`config.mk`:
```
export PLATFORM = asap7
export DESIGN_NAME = up_reg_slave_flat
export DESIGN_NICKNAME = d
export VERILOG_FILES = /design/src/rtl/up_reg_pkg.sv /design/src/rtl/up_reg_slave_if.sv /design/src/rtl/up_reg_slave_strobe_edge.sv /design/src/rtl/up_reg_slave.sv /design/src/flat_wrapper.sv
export SDC_FILE = /design/constraint.sdc
export NUM_CORES = 1
export LEC_CHECK = 0
export BUFFER_PORTS_ARGS = -buffer_cell BUFx2_ASAP7_75t_R
export CORE_MARGIN = 1.5
export CORE_UTILIZATION = 48
export CORNER = BC
export CTS_CLUSTER_DIAMETER = 20
export DETAILED_ROUTE_END_ITERATION = 8
export PLACE_DENSITY = 0.73
export SYNTH_ARGS = -nofsm -noshare
export SYNTH_HDL_FRONTEND = slang
export SYNTH_SLANG_ARGS = --single-unit
```
`constraint.sdc`:
```
# times in ps, capacitances in fF
create_clock -name up_clk -period 235 [get_ports up_clk]
set_input_delay 47 -clock up_clk [delete_from_list [all_inputs] [get_ports up_clk]]
set_output_delay 47 -clock up_clk [all_outputs]
set_load 1 [all_outputs]
```
`src/rtl/up_reg_pkg.sv`:
```
// Shared register map constants for the CPU-visible register bank.
package up_reg_pkg;

  localparam int unsigned REG_ID       = 32'h00;
  localparam int unsigned REG_SCRATCH  = 32'h01;
  localparam int unsigned REG_CTRL     = 32'h02;
  localparam int unsigned REG_PULSE    = 32'h03;
  localparam int unsigned REG_STATUS   = 32'h04;
  localparam int unsigned REG_IRQ_STAT = 32'h05;
  localparam int unsigned REG_IRQ_MASK = 32'h06;
  localparam int unsigned REG_CNT_LO   = 32'h08;
  localparam int unsigned REG_CNT_HI   = 32'h09;

  localparam logic [31:0] RD_UNMAPPED  = 32'h0;

endpackage

```
`src/rtl/up_reg_slave_if.sv`:
```
// Microprocessor bus between the CPU master and the register slave.
interface up_reg_slave_if;
  import up_reg_pkg::*;

  logic        up_cs;
  logic        up_wr;
  logic        up_rd;
  logic [31:0] up_addr;
  logic [31:0] up_data_wr;
  logic [31:0] up_data_rd;

  modport master (
    output up_cs, up_wr, up_rd, up_addr, up_data_wr,
    input  up_data_rd
  );

  modport slave (
    input  up_cs, up_wr, up_rd, up_addr, up_data_wr,
    output up_data_rd
  );

endinterface

```
`src/rtl/up_reg_slave_strobe_edge.sv`:
```
// Block select decode and rising-edge detection of the bus strobes, so a
// strobe held for many cycles yields a single access.
module up_strobe_edge #(
  parameter logic [31:0] BASE_ADDR = 32'h0000_0000,
  parameter int          ADDR_W    = 8
) (
  input  logic              up_clk,
  input  logic              up_rst,
  input  logic              up_cs_i,
  input  logic              up_wr_i,
  input  logic              up_rd_i,
  input  logic [31:0]       up_addr_i,
  output logic              wr_go_o,
  output logic              rd_go_o,
  output logic [ADDR_W-1:0] idx_o
);

  logic sel;
  logic wr_act;
  logic rd_act;
  logic prev_wr_q;
  logic prev_rd_q;

  // Select decode, strobe qualification and edge detect; a write that
  // coincides with a read takes priority and the read is dropped.
  always_comb begin
    sel     = (up_addr_i[31:ADDR_W] == BASE_ADDR[31:ADDR_W]);
    wr_act  = up_cs_i & up_wr_i;
    rd_act  = up_cs_i & up_rd_i;
    wr_go_o = wr_act & sel & ~prev_wr_q;
    rd_go_o = rd_act & sel & ~prev_rd_q & ~wr_act;
    idx_o   = up_addr_i[ADDR_W-1:0];
  end

  // Previous-cycle strobe history; cleared by reset so a strobe still held
  // afterwards counts as a fresh edge.
  always_ff @(posedge up_clk) begin
    if (up_rst) begin
      prev_wr_q <= 1'b0;
      prev_rd_q <= 1'b0;
    end else begin
      prev_wr_q <= wr_act;
      prev_rd_q <= rd_act;
    end
  end

endmodule

```
`src/rtl/up_reg_slave.sv`:
```
// CPU-visible register bank: ID, scratch, control with self-clearing
// pulses, live status, sticky W1C interrupt status with mask, and a
// coherent 64-bit counter snapshot (low read latches the high half).
module up_reg_slave
  import up_reg_pkg::*;
#(
  parameter logic [31:0] BASE_ADDR = 32'h0000_0000,
  parameter int          ADDR_W    = 8,
  parameter logic [31:0] ID_VALUE  = 32'h1564_0001,
  parameter logic [31:0] CTRL_RST  = 32'h0000_0000,
  parameter int          PULSE_W   = 8,
  parameter int          EVT_W     = 16
) (
  input  logic               up_clk,
  input  logic               up_rst,
  up_reg_slave_if.slave      bus,
  output logic [31:0]        ctrl_o,
  output logic [PULSE_W-1:0] ctrl_pulse_o,
  input  logic [31:0]        status_i,
  input  logic [EVT_W-1:0]   event_i,
  input  logic [63:0]        cnt_i,
  output logic               irq_o
);

  logic              wr_go;
  logic              rd_go;
  logic [ADDR_W-1:0] idx;

  logic [31:0]        scratch_q,  scratch_d;
  logic [31:0]        ctrl_q,     ctrl_d;
  logic [PULSE_W-1:0] pulse_q,    pulse_d;
  logic [31:0]        status_q,   status_d;
  logic [EVT_W-1:0]   irq_stat_q, irq_stat_d;
  logic [EVT_W-1:0]   irq_mask_q, irq_mask_d;
  logic [31:0]        shadow_q,   shadow_d;
  logic [31:0]        rdata_q,    rdata_d;
  logic               irq_q,      irq_d;

  logic [EVT_W-1:0]   irq_clr;
  logic [31:0]        rd_val;

  up_strobe_edge #(
    .BASE_ADDR (BASE_ADDR),
    .ADDR_W    (ADDR_W)
  ) u_strobe_edge (
    .up_clk    (up_clk),
    .up_rst    (up_rst),
    .up_cs_i   (bus.up_cs),
    .up_wr_i   (bus.up_wr),
    .up_rd_i   (bus.up_rd),
    .up_addr_i (bus.up_addr),
    .wr_go_o   (wr_go),
    .rd_go_o   (rd_go),
    .idx_o     (idx)
  );

  // Read mux over current register contents (pre-update values).
  always_comb begin
    rd_val = RD_UNMAPPED;
    case (idx)
      ADDR_W'(REG_ID):       rd_val = ID_VALUE;
      ADDR_W'(REG_SCRATCH):  rd_val = scratch_q;
      ADDR_W'(REG_CTRL):     rd_val = ctrl_q;
      ADDR_W'(REG_PULSE):    rd_val = RD_UNMAPPED;
      ADDR_W'(REG_STATUS):   rd_val = status_q;
      ADDR_W'(REG_IRQ_STAT): rd_val = 32'(irq_stat_q);
      ADDR_W'(REG_IRQ_MASK): rd_val = 32'(irq_mask_q);
      ADDR_W'(REG_CNT_LO):   rd_val = cnt_i[31:0];
      ADDR_W'(REG_CNT_HI):   rd_val = shadow_q;
      default:               rd_val = RD_UNMAPPED;
    endcase
  end

  // Next-state for every register; events set IRQ bits after the W1C
  // clear so a same-cycle set always survives.
  always_comb begin
    scratch_d  = scratch_q;
    ctrl_d     = ctrl_q;
    irq_mask_d = irq_mask_q;
    shadow_d   = shadow_q;
    rdata_d    = rdata_q;
    irq_clr    = '0;

    if (wr_go) begin
      case (idx)
        ADDR_W'(REG_SCRATCH):  scratch_d  = bus.up_data_wr;
        ADDR_W'(REG_CTRL):     ctrl_d     = bus.up_data_wr;
        ADDR_W'(REG_IRQ_STAT): irq_clr    = bus.up_data_wr[EVT_W-1:0];
        ADDR_W'(REG_IRQ_MASK): irq_mask_d = bus.up_data_wr[EVT_W-1:0];
        default: ;
      endcase
    end

    pulse_d = (wr_go && idx == ADDR_W'(REG_PULSE)) ? bus.up_data_wr[PULSE_W-1:0] : '0;

    if (rd_go) begin
      rdata_d = rd_val;
      if (idx == ADDR_W'(REG_CNT_LO)) begin
        shadow_d = cnt_i[63:32];
      end
    end

    status_d   = status_i;
    irq_stat_d = (irq_stat_q & ~irq_clr) | event_i;
    irq_d      = |(irq_stat_q & irq_mask_q);
  end

  // Register state; reset wins over any same-cycle strobe.
  always_ff @(posedge up_clk) begin
    if (up_rst) begin
      scratch_q  <= '0;
      ctrl_q     <= CTRL_RST;
      pulse_q    <= '0;
      status_q   <= '0;
      irq_stat_q <= '0;
      irq_mask_q <= '0;
      shadow_q   <= '0;
      rdata_q    <= '0;
      irq_q      <= 1'b0;
    end else begin
      scratch_q  <= scratch_d;
      ctrl_q     <= ctrl_d;
      pulse_q    <= pulse_d;
      status_q   <= status_d;
      irq_stat_q <= irq_stat_d;
      irq_mask_q <= irq_mask_d;
      shadow_q   <= shadow_d;
      rdata_q    <= rdata_d;
      irq_q      <= irq_d;
    end
  end

  assign bus.up_data_rd = rdata_q;
  assign ctrl_o         = ctrl_q;
  assign ctrl_pulse_o   = pulse_q;
  assign irq_o          = irq_q;

endmodule

```
`src/flat_wrapper.sv`:
```
// flat-port wrapper written by rule: the top's interface ports become plain ports
module up_reg_slave_flat import up_reg_pkg::*;
#(
  parameter logic [31:0] BASE_ADDR = 32'h0000_0000,
  parameter int          ADDR_W    = 8,
  parameter logic [31:0] ID_VALUE  = 32'h1564_0001,
  parameter logic [31:0] CTRL_RST  = 32'h0000_0000,
  parameter int          PULSE_W   = 8,
  parameter int          EVT_W     = 16
)
  (up_clk, up_rst, ctrl_o, ctrl_pulse_o, status_i, event_i, cnt_i, irq_o, bus_up_cs, bus_up_wr, bus_up_rd, bus_up_addr, bus_up_data_wr, bus_up_data_rd);
  up_reg_slave_if bus_i ();
  input  logic up_clk;
  input  logic up_rst;
  output logic [31:0] ctrl_o;
  output logic [PULSE_W-1:0] ctrl_pulse_o;
  input  logic [31:0] status_i;
  input  logic [EVT_W-1:0] event_i;
  input  logic [63:0] cnt_i;
  output logic irq_o;
  input wire logic [$bits(bus_i.up_cs)-1:0] bus_up_cs;
  input wire logic [$bits(bus_i.up_wr)-1:0] bus_up_wr;
  input wire logic [$bits(bus_i.up_rd)-1:0] bus_up_rd;
  input wire logic [$bits(bus_i.up_addr)-1:0] bus_up_addr;
  input wire logic [$bits(bus_i.up_data_wr)-1:0] bus_up_data_wr;
  output wire logic [$bits(bus_i.up_data_rd)-1:0] bus_up_data_rd;
  assign bus_i.up_cs = bus_up_cs;
  assign bus_i.up_wr = bus_up_wr;
  assign bus_i.up_rd = bus_up_rd;
  assign bus_i.up_addr = bus_up_addr;
  assign bus_i.up_data_wr = bus_up_data_wr;
  assign bus_up_data_rd = bus_i.up_data_rd;
  up_reg_slave #(.BASE_ADDR(BASE_ADDR), .ADDR_W(ADDR_W), .ID_VALUE(ID_VALUE), .CTRL_RST(CTRL_RST), .PULSE_W(PULSE_W), .EVT_W(EVT_W)) u_core (.up_clk(up_clk), .up_rst(up_rst), .bus(bus_i), .ctrl_o(ctrl_o), .ctrl_pulse_o(ctrl_pulse_o), .status_i(status_i), .event_i(event_i), .cnt_i(cnt_i), .irq_o(irq_o));
endmodule
```
Yosys cells after proc, flatten, opt, wreduce, memory -nomap -nowiden

Index checks and enable logic that the tools add are counted.
W data, S select, Z words.

Bits in registers: 203
Output and inout bits: 73
Logic and storage cells: 46
Bits of input ports: 181

Bitwise operators: 15
Equality and inequality tests: 8
Reduce and logical (&&, ||, !) cells: 9
Mux-type cells: 3

Operators with widths:

| kind                 | number |
|---|---|
| $pmux W32 S8         | 1 |
| $and A16 B16 Y16     | 2 |
| $mux W16             | 2 |
| $eq A8 B3 Y1 const B | 3 |
| $logic_not A24 Y1    | 1 |
| $eq A8 B2 Y1 const B | 2 |
| $eq A8 B4 Y1 const B | 2 |
| $not A16 Y16         | 1 |
| $or A16 B16 Y16      | 1 |
| $reduce_or A16 Y1    | 1 |
| $eq A8 B1 Y1 const B | 1 |
| $logic_not A8 Y1     | 1 |
| $reduce_and A2 Y1    | 4 |
| $and A1 B1 Y1        | 7 |
| $not A1 Y1           | 4 |
| $reduce_or A2 Y1     | 1 |
| $logic_and A1 B1 Y1  | 1 |

Depth between registers and ports, before layout

Gate-level depths: netlist of run 1.

Depth in word-level cells: 7
Gate-level depth with buffers: 8
Gate-level depth less buffers: 5

By module

From an unflattened synthesis of run 1, not the netlist that was laid out.

Cell total of the unflattened synthesis: 986
Area, all modules: 134.340 um^2

Modules (own cells, without submodules):

| module         | area each (um^2) | cells an instance | instances | sequential area each (um^2) |
|---|---|---|---|---|
| up_reg_slave   | 131.555          | 960               | 1         | 58.612 |
| up_strobe_edge | 2.785            | 26                | 1         | 0.583 |

Worst setup path after synthesis of run 1

No wires, ideal clock.

Kind: in2reg
Start point: input port bus_up_addr[7]
End point: register u_core.shadow_q[23]
Library setup time: 15.2 ps
Data arrival time: 213.1 ps
Required time: 219.8 ps
Buffers on the path: 3
Stages: 7
Slack: 6.7 ps
Path through: OR4x1 > OR4x1 > BUFx2 > BUFx3 > BUFx3 > OAI21x1 > OA211x2

Word-level cells in the longest chain between the ends: 2

RTL lines:

| what                        | RTL line            | text |
|---|---|---|
| start, declared             | flat_wrapper.sv:24  | `input wire logic [$bits(bus_i.up_addr)-1:0] bus_up_addr;` |
| $eq A8 B4 Y1                | up_reg_slave.sv:98  | `if (idx == ADDR_W'(REG_CNT_LO)) begin` |
| $reduce_and A2 Y1 (no line) | n/a                 |  |
| end signal, assigned        | up_reg_slave.sv:127 | `shadow_q <= shadow_d;` |
| end, declared               | up_reg_slave.sv:35  | `logic [31:0] shadow_q, shadow_d;` |

Every way passes these cells.
A chain may end at the register's enable or synchronous reset.

Final worst setup path of run 1

Start point: register u_core.u_strobe_edge.prev_wr_q
End point: register u_core.irq_stat_q[6]

Word-level cells in the longest chain between the ends: 6

RTL lines:

| what                   | RTL line                       | text |
|---|---|---|
| start, declared        | up_reg_slave_strobe_edge.sv:21 | `logic prev_wr_q;` |
| start signal, assigned | up_reg_slave_strobe_edge.sv:42 | `prev_wr_q <= wr_act;` |
| $not A1 Y1             | up_reg_slave_strobe_edge.sv:30 | `wr_go_o = wr_act & sel & ~prev_wr_q;` |
| $and A1 B1 Y1          | up_reg_slave_strobe_edge.sv:30 |  |
| $mux W16               | up_reg_slave.sv:84             | `if (wr_go) begin` |
| $not A16 Y16           | up_reg_slave.sv:104            | `irq_stat_d = (irq_stat_q & ~irq_clr) \| event_i;` |
| $and A16 B16 Y16       | up_reg_slave.sv:104            |  |
| $or A16 B16 Y16        | up_reg_slave.sv:104            |  |
| end signal, assigned   | up_reg_slave.sv:125            | `irq_stat_q <= irq_stat_d;` |
| end, declared          | up_reg_slave.sv:33             | `logic [EVT_W-1:0] irq_stat_q, irq_stat_d;` |

Every way passes these cells.

==> impl_metrics.env, run 1 <==
export IMPL_utilization_pct=63.07
export IMPL_num_rows=62
export IMPL_n_antenna_cell=0
export IMPL_synth_compound_area_share_pct=32.30
export IMPL_final_cells=1575
export IMPL_p_leak_nw=120.3
export IMPL_fp_dieH_um=20.04
export IMPL_r2r_end="u_core.irq_stat_q[6]"
export IMPL_drtPass1Iterations=4
export IMPL_synthCells=1032
export IMPL_hold_end="u_core.irq_stat_q[13]"
export IMPL_r2r_start="u_core.u_strobe_edge.prev_wr_q"
export IMPL_grt_pass1_wl_mm=6.046
export IMPL_routed_wl_mm=4.038
export IMPL_min_path_type="input pin to flop"
export IMPL_path_class="flop to flop"
export IMPL_finalCritPeriodShare_pct=81.17
export IMPL_final_common_cell="BUFx2"
export IMPL_grt_total_usage_pct=11.60
export IMPL_syn_cell_area_um2=139.3
export IMPL_syn_num_nets=1213
export IMPL_maxSlewViolCount=0
export IMPL_fmaxAchievable_mhz=5243
export IMPL_area_growth_pct=28.89
export IMPL_cp_start_kind="flop"
export IMPL_p_sw_share_pct=22.82
export IMPL_drt_iter0_markers=353
export IMPL_cts_repair_resized=0
export IMPL_m3_length_mm=1.800
export IMPL_maxSlewHeadroom_pct=71.97
export IMPL_die_area_um2=401.5
export IMPL_clkTransAtPathRegs_ps=12
export IMPL_hp_start="event_i[13]"
export IMPL_wl_m4_um=581
export IMPL_cp_end_kind="flop"
export IMPL_htreeDepth=1
export IMPL_p_per_area_nw_per_um2=15290
export IMPL_worst_slack_ps=44.25
export IMPL_worst_slew_pin_transition_ps=89.70
export IMPL_most_common_layout_cells="399 x BUFx2, 203 x DFFHQNx1, 138 x INVx1"
export IMPL_cts_made_buffers=25
export IMPL_p_comb_share_pct=9.7
export IMPL_postLayoutCellArea_um2=179.6
export IMPL_coreArea_um2=284.7
export IMPL_postCtsHoldBufs=132
export IMPL_clock_sinks=203
export IMPL_status="complete, no violations"
export IMPL_top_layer_used="M5"
export IMPL_fin_nets=1613
export IMPL_dp_hpwl_mm=2.914
export IMPL_grt_pass1_vias=10990
export IMPL_finalCriticalPeriod_ps=190.7
export IMPL_synth_seq_cells=203
export IMPL_worstRegToRegCells=7
export IMPL_drive_above_1_share_pct=55.20
export IMPL_io_buffers=253
export IMPL_hold_viol=0
export IMPL_min_delay_path_depth=3
export IMPL_ys_seq_area_share_pct=42.49
export IMPL_start_util_pct=48.93
export IMPL_grt_max_degree=65
export IMPL_power_frac_seq_pct=48.5
export IMPL_dpl_cell_count=1390
export IMPL_cts_buffer_depth=3
export IMPL_cts_root_buf="BUFx4"
export IMPL_yosys_cell_types_count=30
export IMPL_regToRegSetupSlack_ps=44
export IMPL_synth_simple_area_share_pct=15.56
export IMPL_routedWlPerCell_um=2.564
export IMPL_rsz0062_at_grt="no"
export IMPL_post_place_ws_ps=-5.522
export IMPL_vias=12060
export IMPL_crit_required_ps=303
export IMPL_arrival_ps=259
export IMPL_ir_drop_mv=5.603
export IMPL_remaining_drc_errors=0
export IMPL_postRouteAntennaNets=0
export IMPL_syn_area_per_cell_um2=0.1350
export IMPL_synth_xor_area_share_pct=0
export IMPL_die_x_um=20.04
export IMPL_via_per_inst=7.656
export IMPL_yosys_warnings=1
export IMPL_cts_tree="done"
export IMPL_fin_skew_ps=3.919
export IMPL_p_int_mw=2.120
export IMPL_crit_start="u_core.u_strobe_edge.prev_wr_q"
export IMPL_clkLatencyLatePin_ps=72
export IMPL_power_switching_uw=626.6
export IMPL_nFillCells=1399
export IMPL_detail_route_wirelength_m2_mm=1.462
export IMPL_max_cap_violations=0
export IMPL_synth_adder_area_share_pct=0
export IMPL_cts_setup_buffers=0
export IMPL_placed_area_um2=163.0
export IMPL_crit_fanout=35
export IMPL_clkPwrFrac_pct=41.8
export IMPL_final_setup_viol_count=0
export IMPL_gp_congestion=0.6002
export IMPL_grt_overflow=0
export IMPL_synth_comb_area_leader="compound AO/OA/AOI/OAI gates"
export IMPL_io_pins=254
## per-stage QoR
step           hold slack (ps)  TNS [ps]  power (mW)
2_1_floorplan            39.07         0       1.483
3_3_place_gp             40.89    -116.2       1.583
3_5_place_dp             40.05    -179.4       1.583
4_1_cts                 0.1412         0       2.745
5_1_grt                 0.3025         0       2.801
6_report                 3.451         0       2.746
## state kept, by name, indices dropped and copies added, names as in the netlist
| register | cells |
|---|---|
| u_core.shadow_q | 32 |
| u_core.scratch_q | 32 |
| u_core.ctrl_pulse_o | 8 |
| u_core.status_q | 32 |
| u_core.irq_o | 1 |
| u_core.irq_mask_q | 16 |
| u_core.irq_stat_q | 16 |
| u_core.ctrl_o | 32 |
| u_core.u_strobe_edge.prev_rd_q | 1 |
| u_core.u_strobe_edge.prev_wr_q | 1 |
| u_core.bus.up_data_rd | 32 |
## worst max path at each step
| stage | end | slack, ps | cells past startpoint |
|---|---|---|---|
| detailed placement | u_core.scratch_q[22] | -6 | 7 |
| finish | u_core.irq_stat_q[6] | 44 | 7 |
| CTS | ctrl_o[0] | 45 | 2 |
| global placement | u_core.ctrl_o[18] | -4 | 7 |
| global route | ctrl_o[13] | 39 | 2 |
| floorplan | u_core.shadow_q[23] | 7 | 7 |
## kinds of logic (layout without fill, tap and decap cells)
group           count (synthesis)  in the layout
simple gates                  229            229
compound gates                364            364
buf+inv                       236            655
flops                         203            203
## worst max-delay path: stages, from the launching register on
cell	delay (ps)
DFFHQNx1	45
NAND3x2	10
INVx1	7
AND4x2	32
BUFx6f	24
BUFx3	26
AOI21x1	9
OA21x2	18
## synthesized netlist by cell type
cell type	instances	share of area (%)
AND2x2	58	3.6
AND3x1	44	2.8
AND4x1	5	0.37
AND5x1	1	0.084
AO21x1	28	1.8
AO221x1	7	0.73
AOI211x1	10	1.3
AOI21x1	42	3.5
AOI221x1	5	0.73
BUFx2	83	4.3
BUFx3	12	0.75
BUFx4f	1	0.084
BUFx6f	1	0.10
DFFHQNx1	203	42
INVx1	139	4.4
NAND2x1	12	0.75
NAND3x1	1	0.12
NOR2x1	8	0.50
NOR3x1	3	0.35
OA211x2	102	8.5
OA21x2	55	4.0
OA221x2	1	0.17
OA222x2	21	2.6
OA22x2	33	3.5
OAI21x1	38	3.2
OAI22x1	22	2.3
OR2x2	10	0.63
OR3x1	5	0.31
OR4x1	78	5.7
OR5x1	4	0.33
## cell type report
cell class	count	area (µm²)	share of cell area [%]
timing repair buffer	470	37.32	20.78
sequential	203	59.19	32.96
tap	124	3.616	2.013
clock inverter	2	0.1750	0.09743
clock buffer	44	6.299	3.507
multi-input combinational	593	66.86	37.23
inverter	139	6.109	3.402
## power by group through the flow
stage	Clock [mW]	Combinational, mW	Sequential (mW)
after floorplan	0	0.115	1.37
after global placement	0	0.212	1.37
after detailed placement	0	0.213	1.37
after CTS	1.15	0.262	1.33
after global routing	1.19	0.277	1.33
final	1.15	0.267	1.33
## per-layer routing
layer | track usage, % | up-vias
M1 | - | 4531
M6 | 0 | 0
M5 | 3.301 | 0
M4 | 4.402 | 189
M3 | 21.82 | 977
M7 | 0 | -
M2 | 27.28 | 6361
Note: power is estimated with default switching activity, not from simulation.
==> run 2, diff against run 1 <==
==> constraint.sdc (replaced) <==
# times in ps, capacitances in fF
create_clock -name up_clk -period 190 [get_ports up_clk]
set_input_delay 38 -clock up_clk [delete_from_list [all_inputs] [get_ports up_clk]]
set_output_delay 38 -clock up_clk [all_outputs]
set_load 1 [all_outputs]
==> run 2 against run 1 <==
  * Clock power increased by 28%
  * Sequential cell count did not move
  * Largest power group unchanged
  * Via count grew 3.7%
  * Utilization rose by 3.4 points
  * Die area stayed put
  * Global-route usage rose by 0.46 points
==> impl_metrics.env, run 2 (same netlist as run 1, synthesis figures left out) <==
export IMPL_status="complete, no violations"
export IMPL_p_sw_share_pct=22.32
export IMPL_p_int_mw=2.715
export IMPL_start_util_pct=48.93
export IMPL_num_rows=62
export IMPL_clkLatencyLatePin_ps=71
export IMPL_min_path_type="input pin to flop"
export IMPL_htreeDepth=1
export IMPL_final_setup_viol_count=0
export IMPL_cpMostUsedCell="BUFx6f"
export IMPL_grt_overflow=0
export IMPL_fin_skew_ps=4.726
export IMPL_total_power_mw=3.495
export IMPL_maxSlewViolCount=0
export IMPL_fmaxAchievable_mhz=5295
export IMPL_postRouteAntennaNets=0
export IMPL_io_buffers=253
export IMPL_grt_pass1_vias=11530
export IMPL_cts_made_buffers=25
export IMPL_gp_congestion=0.5842
export IMPL_most_common_layout_cells="474 x BUFx2, 203 x DFFHQNx1, 138 x INVx1"
export IMPL_crit_fanout=33
export IMPL_fp_dieH_um=20.04
export IMPL_cts_tree="done"
export IMPL_final_cells=1673
export IMPL_placed_area_um2=165.5
export IMPL_fin_nets=1715
export IMPL_clock_sinks=203
export IMPL_dpl_cell_count=1409
export IMPL_utilization_pct=66.46
export IMPL_clkPwrFrac_pct=42.1
export IMPL_slowest_delay_ps=45
export IMPL_dp_hpwl_mm=2.974
export IMPL_p_per_area_nw_per_um2=18470
export IMPL_arrival_ps=255
export IMPL_n_antenna_cell=0
export IMPL_routedWlPerCell_um=2.524
export IMPL_power_switching_uw=780.0
export IMPL_final_common_cell="BUFx2"
export IMPL_grt_total_usage_pct=12.06
export IMPL_post_place_ws_ps=-38.34
export IMPL_cp_end_kind="flop"
export IMPL_path_cells="NAND3x2, INVx1, AND4x1, BUFx6f, BUFx6f, AOI21x1, OA21x2"
export IMPL_maxSlewHeadroom_pct=76.09
export IMPL_crit_required_ps=257
export IMPL_cts_root_buf="BUFx4"
export IMPL_cts_buffer_depth=3
export IMPL_cp_start_kind="flop"
export IMPL_p_leak_nw=130.5
export IMPL_worst_slew_pin_transition_ps=76.51
export IMPL_finalCriticalPeriod_ps=188.9
export IMPL_postLayoutCellArea_um2=189.2
export IMPL_via_per_inst=7.473
export IMPL_whs_ps=3.097
export IMPL_worst_slack_ps=1.127
export IMPL_grt_max_degree=52
export IMPL_hold_viol=0
export IMPL_area_growth_pct=35.82
export IMPL_clkTransAtPathRegs_ps=12
export IMPL_tns_ps=0
export IMPL_ir_drop_mv=7.437
export IMPL_routed_wl_mm=4.223
export IMPL_max_cap_violations=0
export IMPL_finalCritPeriodShare_pct=99.41
export IMPL_drive_above_1_share_pct=58.30
export IMPL_drtPass1Iterations=4
export IMPL_grt_pass1_wl_mm=6.270
export IMPL_coreArea_um2=284.7
export IMPL_power_frac_seq_pct=47.1
export IMPL_die_area_um2=401.5
export IMPL_slowest_stage="DFFHQNx1"
export IMPL_io_pins=254
export IMPL_rsz0062_at_grt="yes"
export IMPL_vias=12500
export IMPL_drt_iter0_markers=376
export IMPL_p_comb_share_pct=10.8
export IMPL_path_class="flop to flop"
export IMPL_remaining_drc_errors=0
export IMPL_die_x_um=20.04
==> run 2: critical path: cells and delay by family, from the launching register on <==
kind	cells	cell delay, ps
buffers and inverters	3	57
DFF	1	45
and+or+nand+nor	2	41
AOI/OAI and AO/OA	2	26
==> run 2: what timing repair did <==
item | CTS | global route
endpoints found under the setup margin | 4 | 31
endpoints found under the hold margin | 104 | 23
resized for setup | 4 | 4
cloned | 0 | 2
hold buffers | 196 | 22
pin swaps | 0 | 1
setup buffers | 0 | 2
==> run 2: path summary, 6_finish.rpt <==
kind,end,start,cells after the start,slack [ps]
worst min register to register,u_core.bus.up_data_rd[31],u_core.bus.up_data_rd[31],1,41
worst max-delay path,u_core.irq_stat_q[12],u_core.u_strobe_edge.prev_wr_q,7,1
worst min-delay path,u_core.status_q[13],status_i[13],4,3
worst max register to register,u_core.irq_stat_q[12],u_core.u_strobe_edge.prev_wr_q,7,1
==> run 2: power by group through the flow <==
stage / clock, mW / sequential [mW] / combinational (mW)
2_1_floorplan: 0 / 1.69 / 0.145
3_3_place_gp: 0 / 1.69 / 0.272
3_5_place_dp: 0 / 1.69 / 0.273
4_1_cts: 1.47 / 1.65 / 0.362
5_1_grt: 1.52 / 1.65 / 0.390
6_report: 1.47 / 1.65 / 0.377
==> run 2: layout make-up <==
| class | instances | area [µm²] |
|---|---|---|
| clock buffers | 41 | 6.561 |
| clock inverters | 1 | 0.07290 |
| fillers | 1421 | 95.51 |
| inverters | 139 | 6.109 |
| multi-input cells | 593 | 67.24 |
| flip-flops and latches | 203 | 59.19 |
| well taps | 124 | 3.616 |
| repair buffers | 572 | 46.44 |
==> run 2: layer usage <==
metal | vias to the layer above | wire, µm | global-route usage (%)
M7 | - | 0 | 0
M6 | 0 | 0 | 0
M5 | 0 | 217 | 4.019
M4 | 200 | 544 | 3.817
M3 | 1007 | 1962 | 23.71
M2 | 6567 | 1498 | 27.32
M1 | 4728 | - | -
==> run 3, diff against run 2 <==
--- a/config.mk
+++ b/config.mk
@@ -6,6 +6,7 @@
 export NUM_CORES = 1
 export LEC_CHECK = 0
 export BUFFER_PORTS_ARGS = -buffer_cell BUFx2_ASAP7_75t_R
+export CORE_ASPECT_RATIO = 0.9
 export CORE_MARGIN = 1.5
 export CORE_UTILIZATION = 48
 export CORNER = BC
==> run 3 against run 2 <==
  * The flow now finishes with violations (setup timing)
  * Critical endpoint is now u_core.shadow_q[12]
  * Via count is 1.3% higher
  * Highest routed layer unchanged
  * First-iteration DRC count shrank 30%
  * Non-clock buffer count is 20 higher
  * Clock power shrank 8%
  * Clock skew increased by 0.12 ps
==> impl_metrics.env, run 3 (same netlist as run 1, synthesis figures left out) <==
export IMPL_io_pins=254
export IMPL_drive_above_1_share_pct=58.92
export IMPL_die_area_um2=401.6
export IMPL_r2r_end="u_core.shadow_q[12]"
export IMPL_grt_use_m3_pct=23.09
export IMPL_finalCritPeriodShare_pct=100.8
export IMPL_postRouteAntennaNets=0
export IMPL_regToRegSetupSlack_ps=-1
export IMPL_cts_root_buf="BUFx4"
export IMPL_clkTransAtPathRegs_ps=13
export IMPL_rsz0062_at_grt="yes"
export IMPL_most_common_layout_cells="496 x BUFx2, 203 x DFFHQNx1, 138 x INVx1"
export IMPL_start_util_pct=48.78
export IMPL_clock_sinks=203
export IMPL_final_common_cell="BUFx2"
export IMPL_grt_busiest_layer="M2"
export IMPL_min_path_type="input pin to flop"
export IMPL_p_sw_share_pct=23.12
export IMPL_worstRegToRegCells=6
export IMPL_cts_buffer_depth=3
export IMPL_slowest_delay_ps=44
export IMPL_via_per_inst=7.502
export IMPL_m3_length_mm=1.893
export IMPL_crit_required_ps=254
export IMPL_hold_viol=0
export IMPL_worst_slew_pin_transition_ps=74.10
export IMPL_placed_area_um2=166.1
export IMPL_grt_total_usage_pct=12.18
export IMPL_gp_congestion=0.5725
export IMPL_grt_overflow=0
export IMPL_drtPass1Iterations=6
export IMPL_max_cap_violations=0
export IMPL_fin_nets=1734
export IMPL_path_class="flop to flop"
export IMPL_clkLatencyLatePin_ps=72
export IMPL_crit_fanout=13
export IMPL_power_frac_seq_pct=48.7
export IMPL_cp_end_kind="flop"
export IMPL_maxSlewHeadroom_pct=76.84
export IMPL_drt_iter0_markers=262
export IMPL_fp_dieH_um=19.16
export IMPL_crit_end="u_core.shadow_q[12]"
export IMPL_p_per_area_nw_per_um2=17860
export IMPL_dp_hpwl_mm=3.046
export IMPL_cts_tree="done"
export IMPL_crit_cells=6
export IMPL_maxSlewViolCount=0
export IMPL_io_buffers=253
export IMPL_grtUsagem2_pct=27.88
export IMPL_fin_skew_ps=4.846
export IMPL_worst_path_buf_inv=2
export IMPL_routedWlPerCell_um=2.536
export IMPL_crit_family="simple AND/OR/NAND/NOR gates"
export IMPL_postLayoutCellArea_um2=189.3
export IMPL_worst_slack_ps=-1.467
export IMPL_fmaxAchievable_mhz=5223
export IMPL_die_x_um=20.96
export IMPL_num_rows=59
export IMPL_detail_route_wirelength_m2_mm=1.481
export IMPL_power_switching_uw=781.6
export IMPL_violations="setup timing"
export IMPL_p_comb_share_pct=11.4
export IMPL_n_antenna_cell=0
export IMPL_ir_drop_mv=6.584
export IMPL_grt_pass1_wl_mm=6.247
export IMPL_m4_usage_pct=4.616
export IMPL_r2r_start="u_core.u_strobe_edge.prev_rd_q"
export IMPL_post_place_ws_ps=-40.80
export IMPL_slowest_stage="OR4x2"
export IMPL_grt_pass1_vias=11550
export IMPL_path_cells="INVx1, OR4x1, OR4x2, BUFx4f, OAI21x1, OA211x2"
export IMPL_routed_wl_mm=4.281
export IMPL_finalCriticalPeriod_ps=191.5
export IMPL_remaining_drc_errors=0
export IMPL_htreeDepth=1
export IMPL_p_int_mw=2.598
export IMPL_cts_made_buffers=24
export IMPL_status="finished, violations left"
export IMPL_wl_m4_um=650
export IMPL_vias=12660
export IMPL_final_setup_viol_count=6
export IMPL_coreArea_um2=285.6
export IMPL_cp_start_kind="flop"
export IMPL_crit_start="u_core.u_strobe_edge.prev_rd_q"
export IMPL_arrival_ps=255
export IMPL_total_power_mw=3.380
export IMPL_grt_max_degree=46
export IMPL_p_leak_nw=128.5
export IMPL_area_growth_pct=35.86
export IMPL_utilization_pct=66.28
export IMPL_clkPwrFrac_pct=39.9
run 3: cell types whose count changed in the layout (fill, tap and decap cells not counted), moves of 2 or more:
cell and delta:
BUFx2 +22, BUFx3 +8, BUFx12 -3, BUFx16f -2
BUFx4f -2
run 3: power by group through the flow:
stage	Clock [mW]	Sequential, mW	Combinational (mW)
global route	1.40	1.65	0.398
CTS	1.35	1.65	0.371
detailed placement	0	1.69	0.275
floorplan	0	1.69	0.145
global placement	0	1.69	0.274
finish	1.35	1.65	0.385
run 3: stage by stage:
stage | cells | hold WS (ps) | TNS (ps)
finish | 1688 | 2.703 | -5.880
floorplan | 1032 | 37.46 | -1672
global route | 1688 | 0.007543 | -69.31
CTS | 1667 | 0.02395 | 0
detailed placement | 1414 | 40.48 | -5618
global placement | 1414 | 40.36 | -5524
run 3: layout make-up:
type | instances | area (µm²)
clock buffers | 42 | 5.832
flip-flops and latches | 203 | 59.19
inverters | 139 | 6.109
fillers | 1425 | 96.30
well taps | 118 | 3.441
clock inverters | 1 | 0.1166
repair buffers | 592 | 47.34
multi-input cells | 593 | 67.26
run 3: worst register-to-register path: stages, from the launching register on:
cell and delay, ps:
DFFHQNx1 39, INVx1 7, OR4x1 24, OR4x2 44
BUFx4f 34, OAI21x1 14, OA211x2 21
run 3: what timing repair did:
| action | 4_1_cts | 5_1_grt |
|---|---|---|
| cloned | 0 | 2 |
| resized for setup | 1 | 7 |
| pin swaps | 0 | 5 |
| hold buffers | 211 | 19 |
| hold endpoints to repair | 108 | 23 |
| endpoints found under the setup margin | 5 | 22 |
| setup buffers | 0 | 0 |
run 3: worst min-delay path by stage:
stage,to,depth (start not counted),slack [ps],startpoint
5_1_grt,u_core.status_q[0],4,0.008,status_i[0]
2_1_floorplan,u_core.u_strobe_edge.prev_rd_q,1,37,bus_up_cs
4_1_cts,u_core.status_q[3],4,0.02,status_i[3]
6_report,u_core.status_q[0],4,3,status_i[0]
3_3_place_gp,u_core.bus.up_data_rd[20],1,40,u_core.bus.up_data_rd[20]
3_5_place_dp,u_core.bus.up_data_rd[20],1,40,u_core.bus.up_data_rd[20]
run 3: metal layers:
layer	vias up	part of all wire (%)
M7	-	0
M6	0	0
M5	0	6.0
M4	200	15
M3	1129	44
M2	6567	35
M1	4768	-
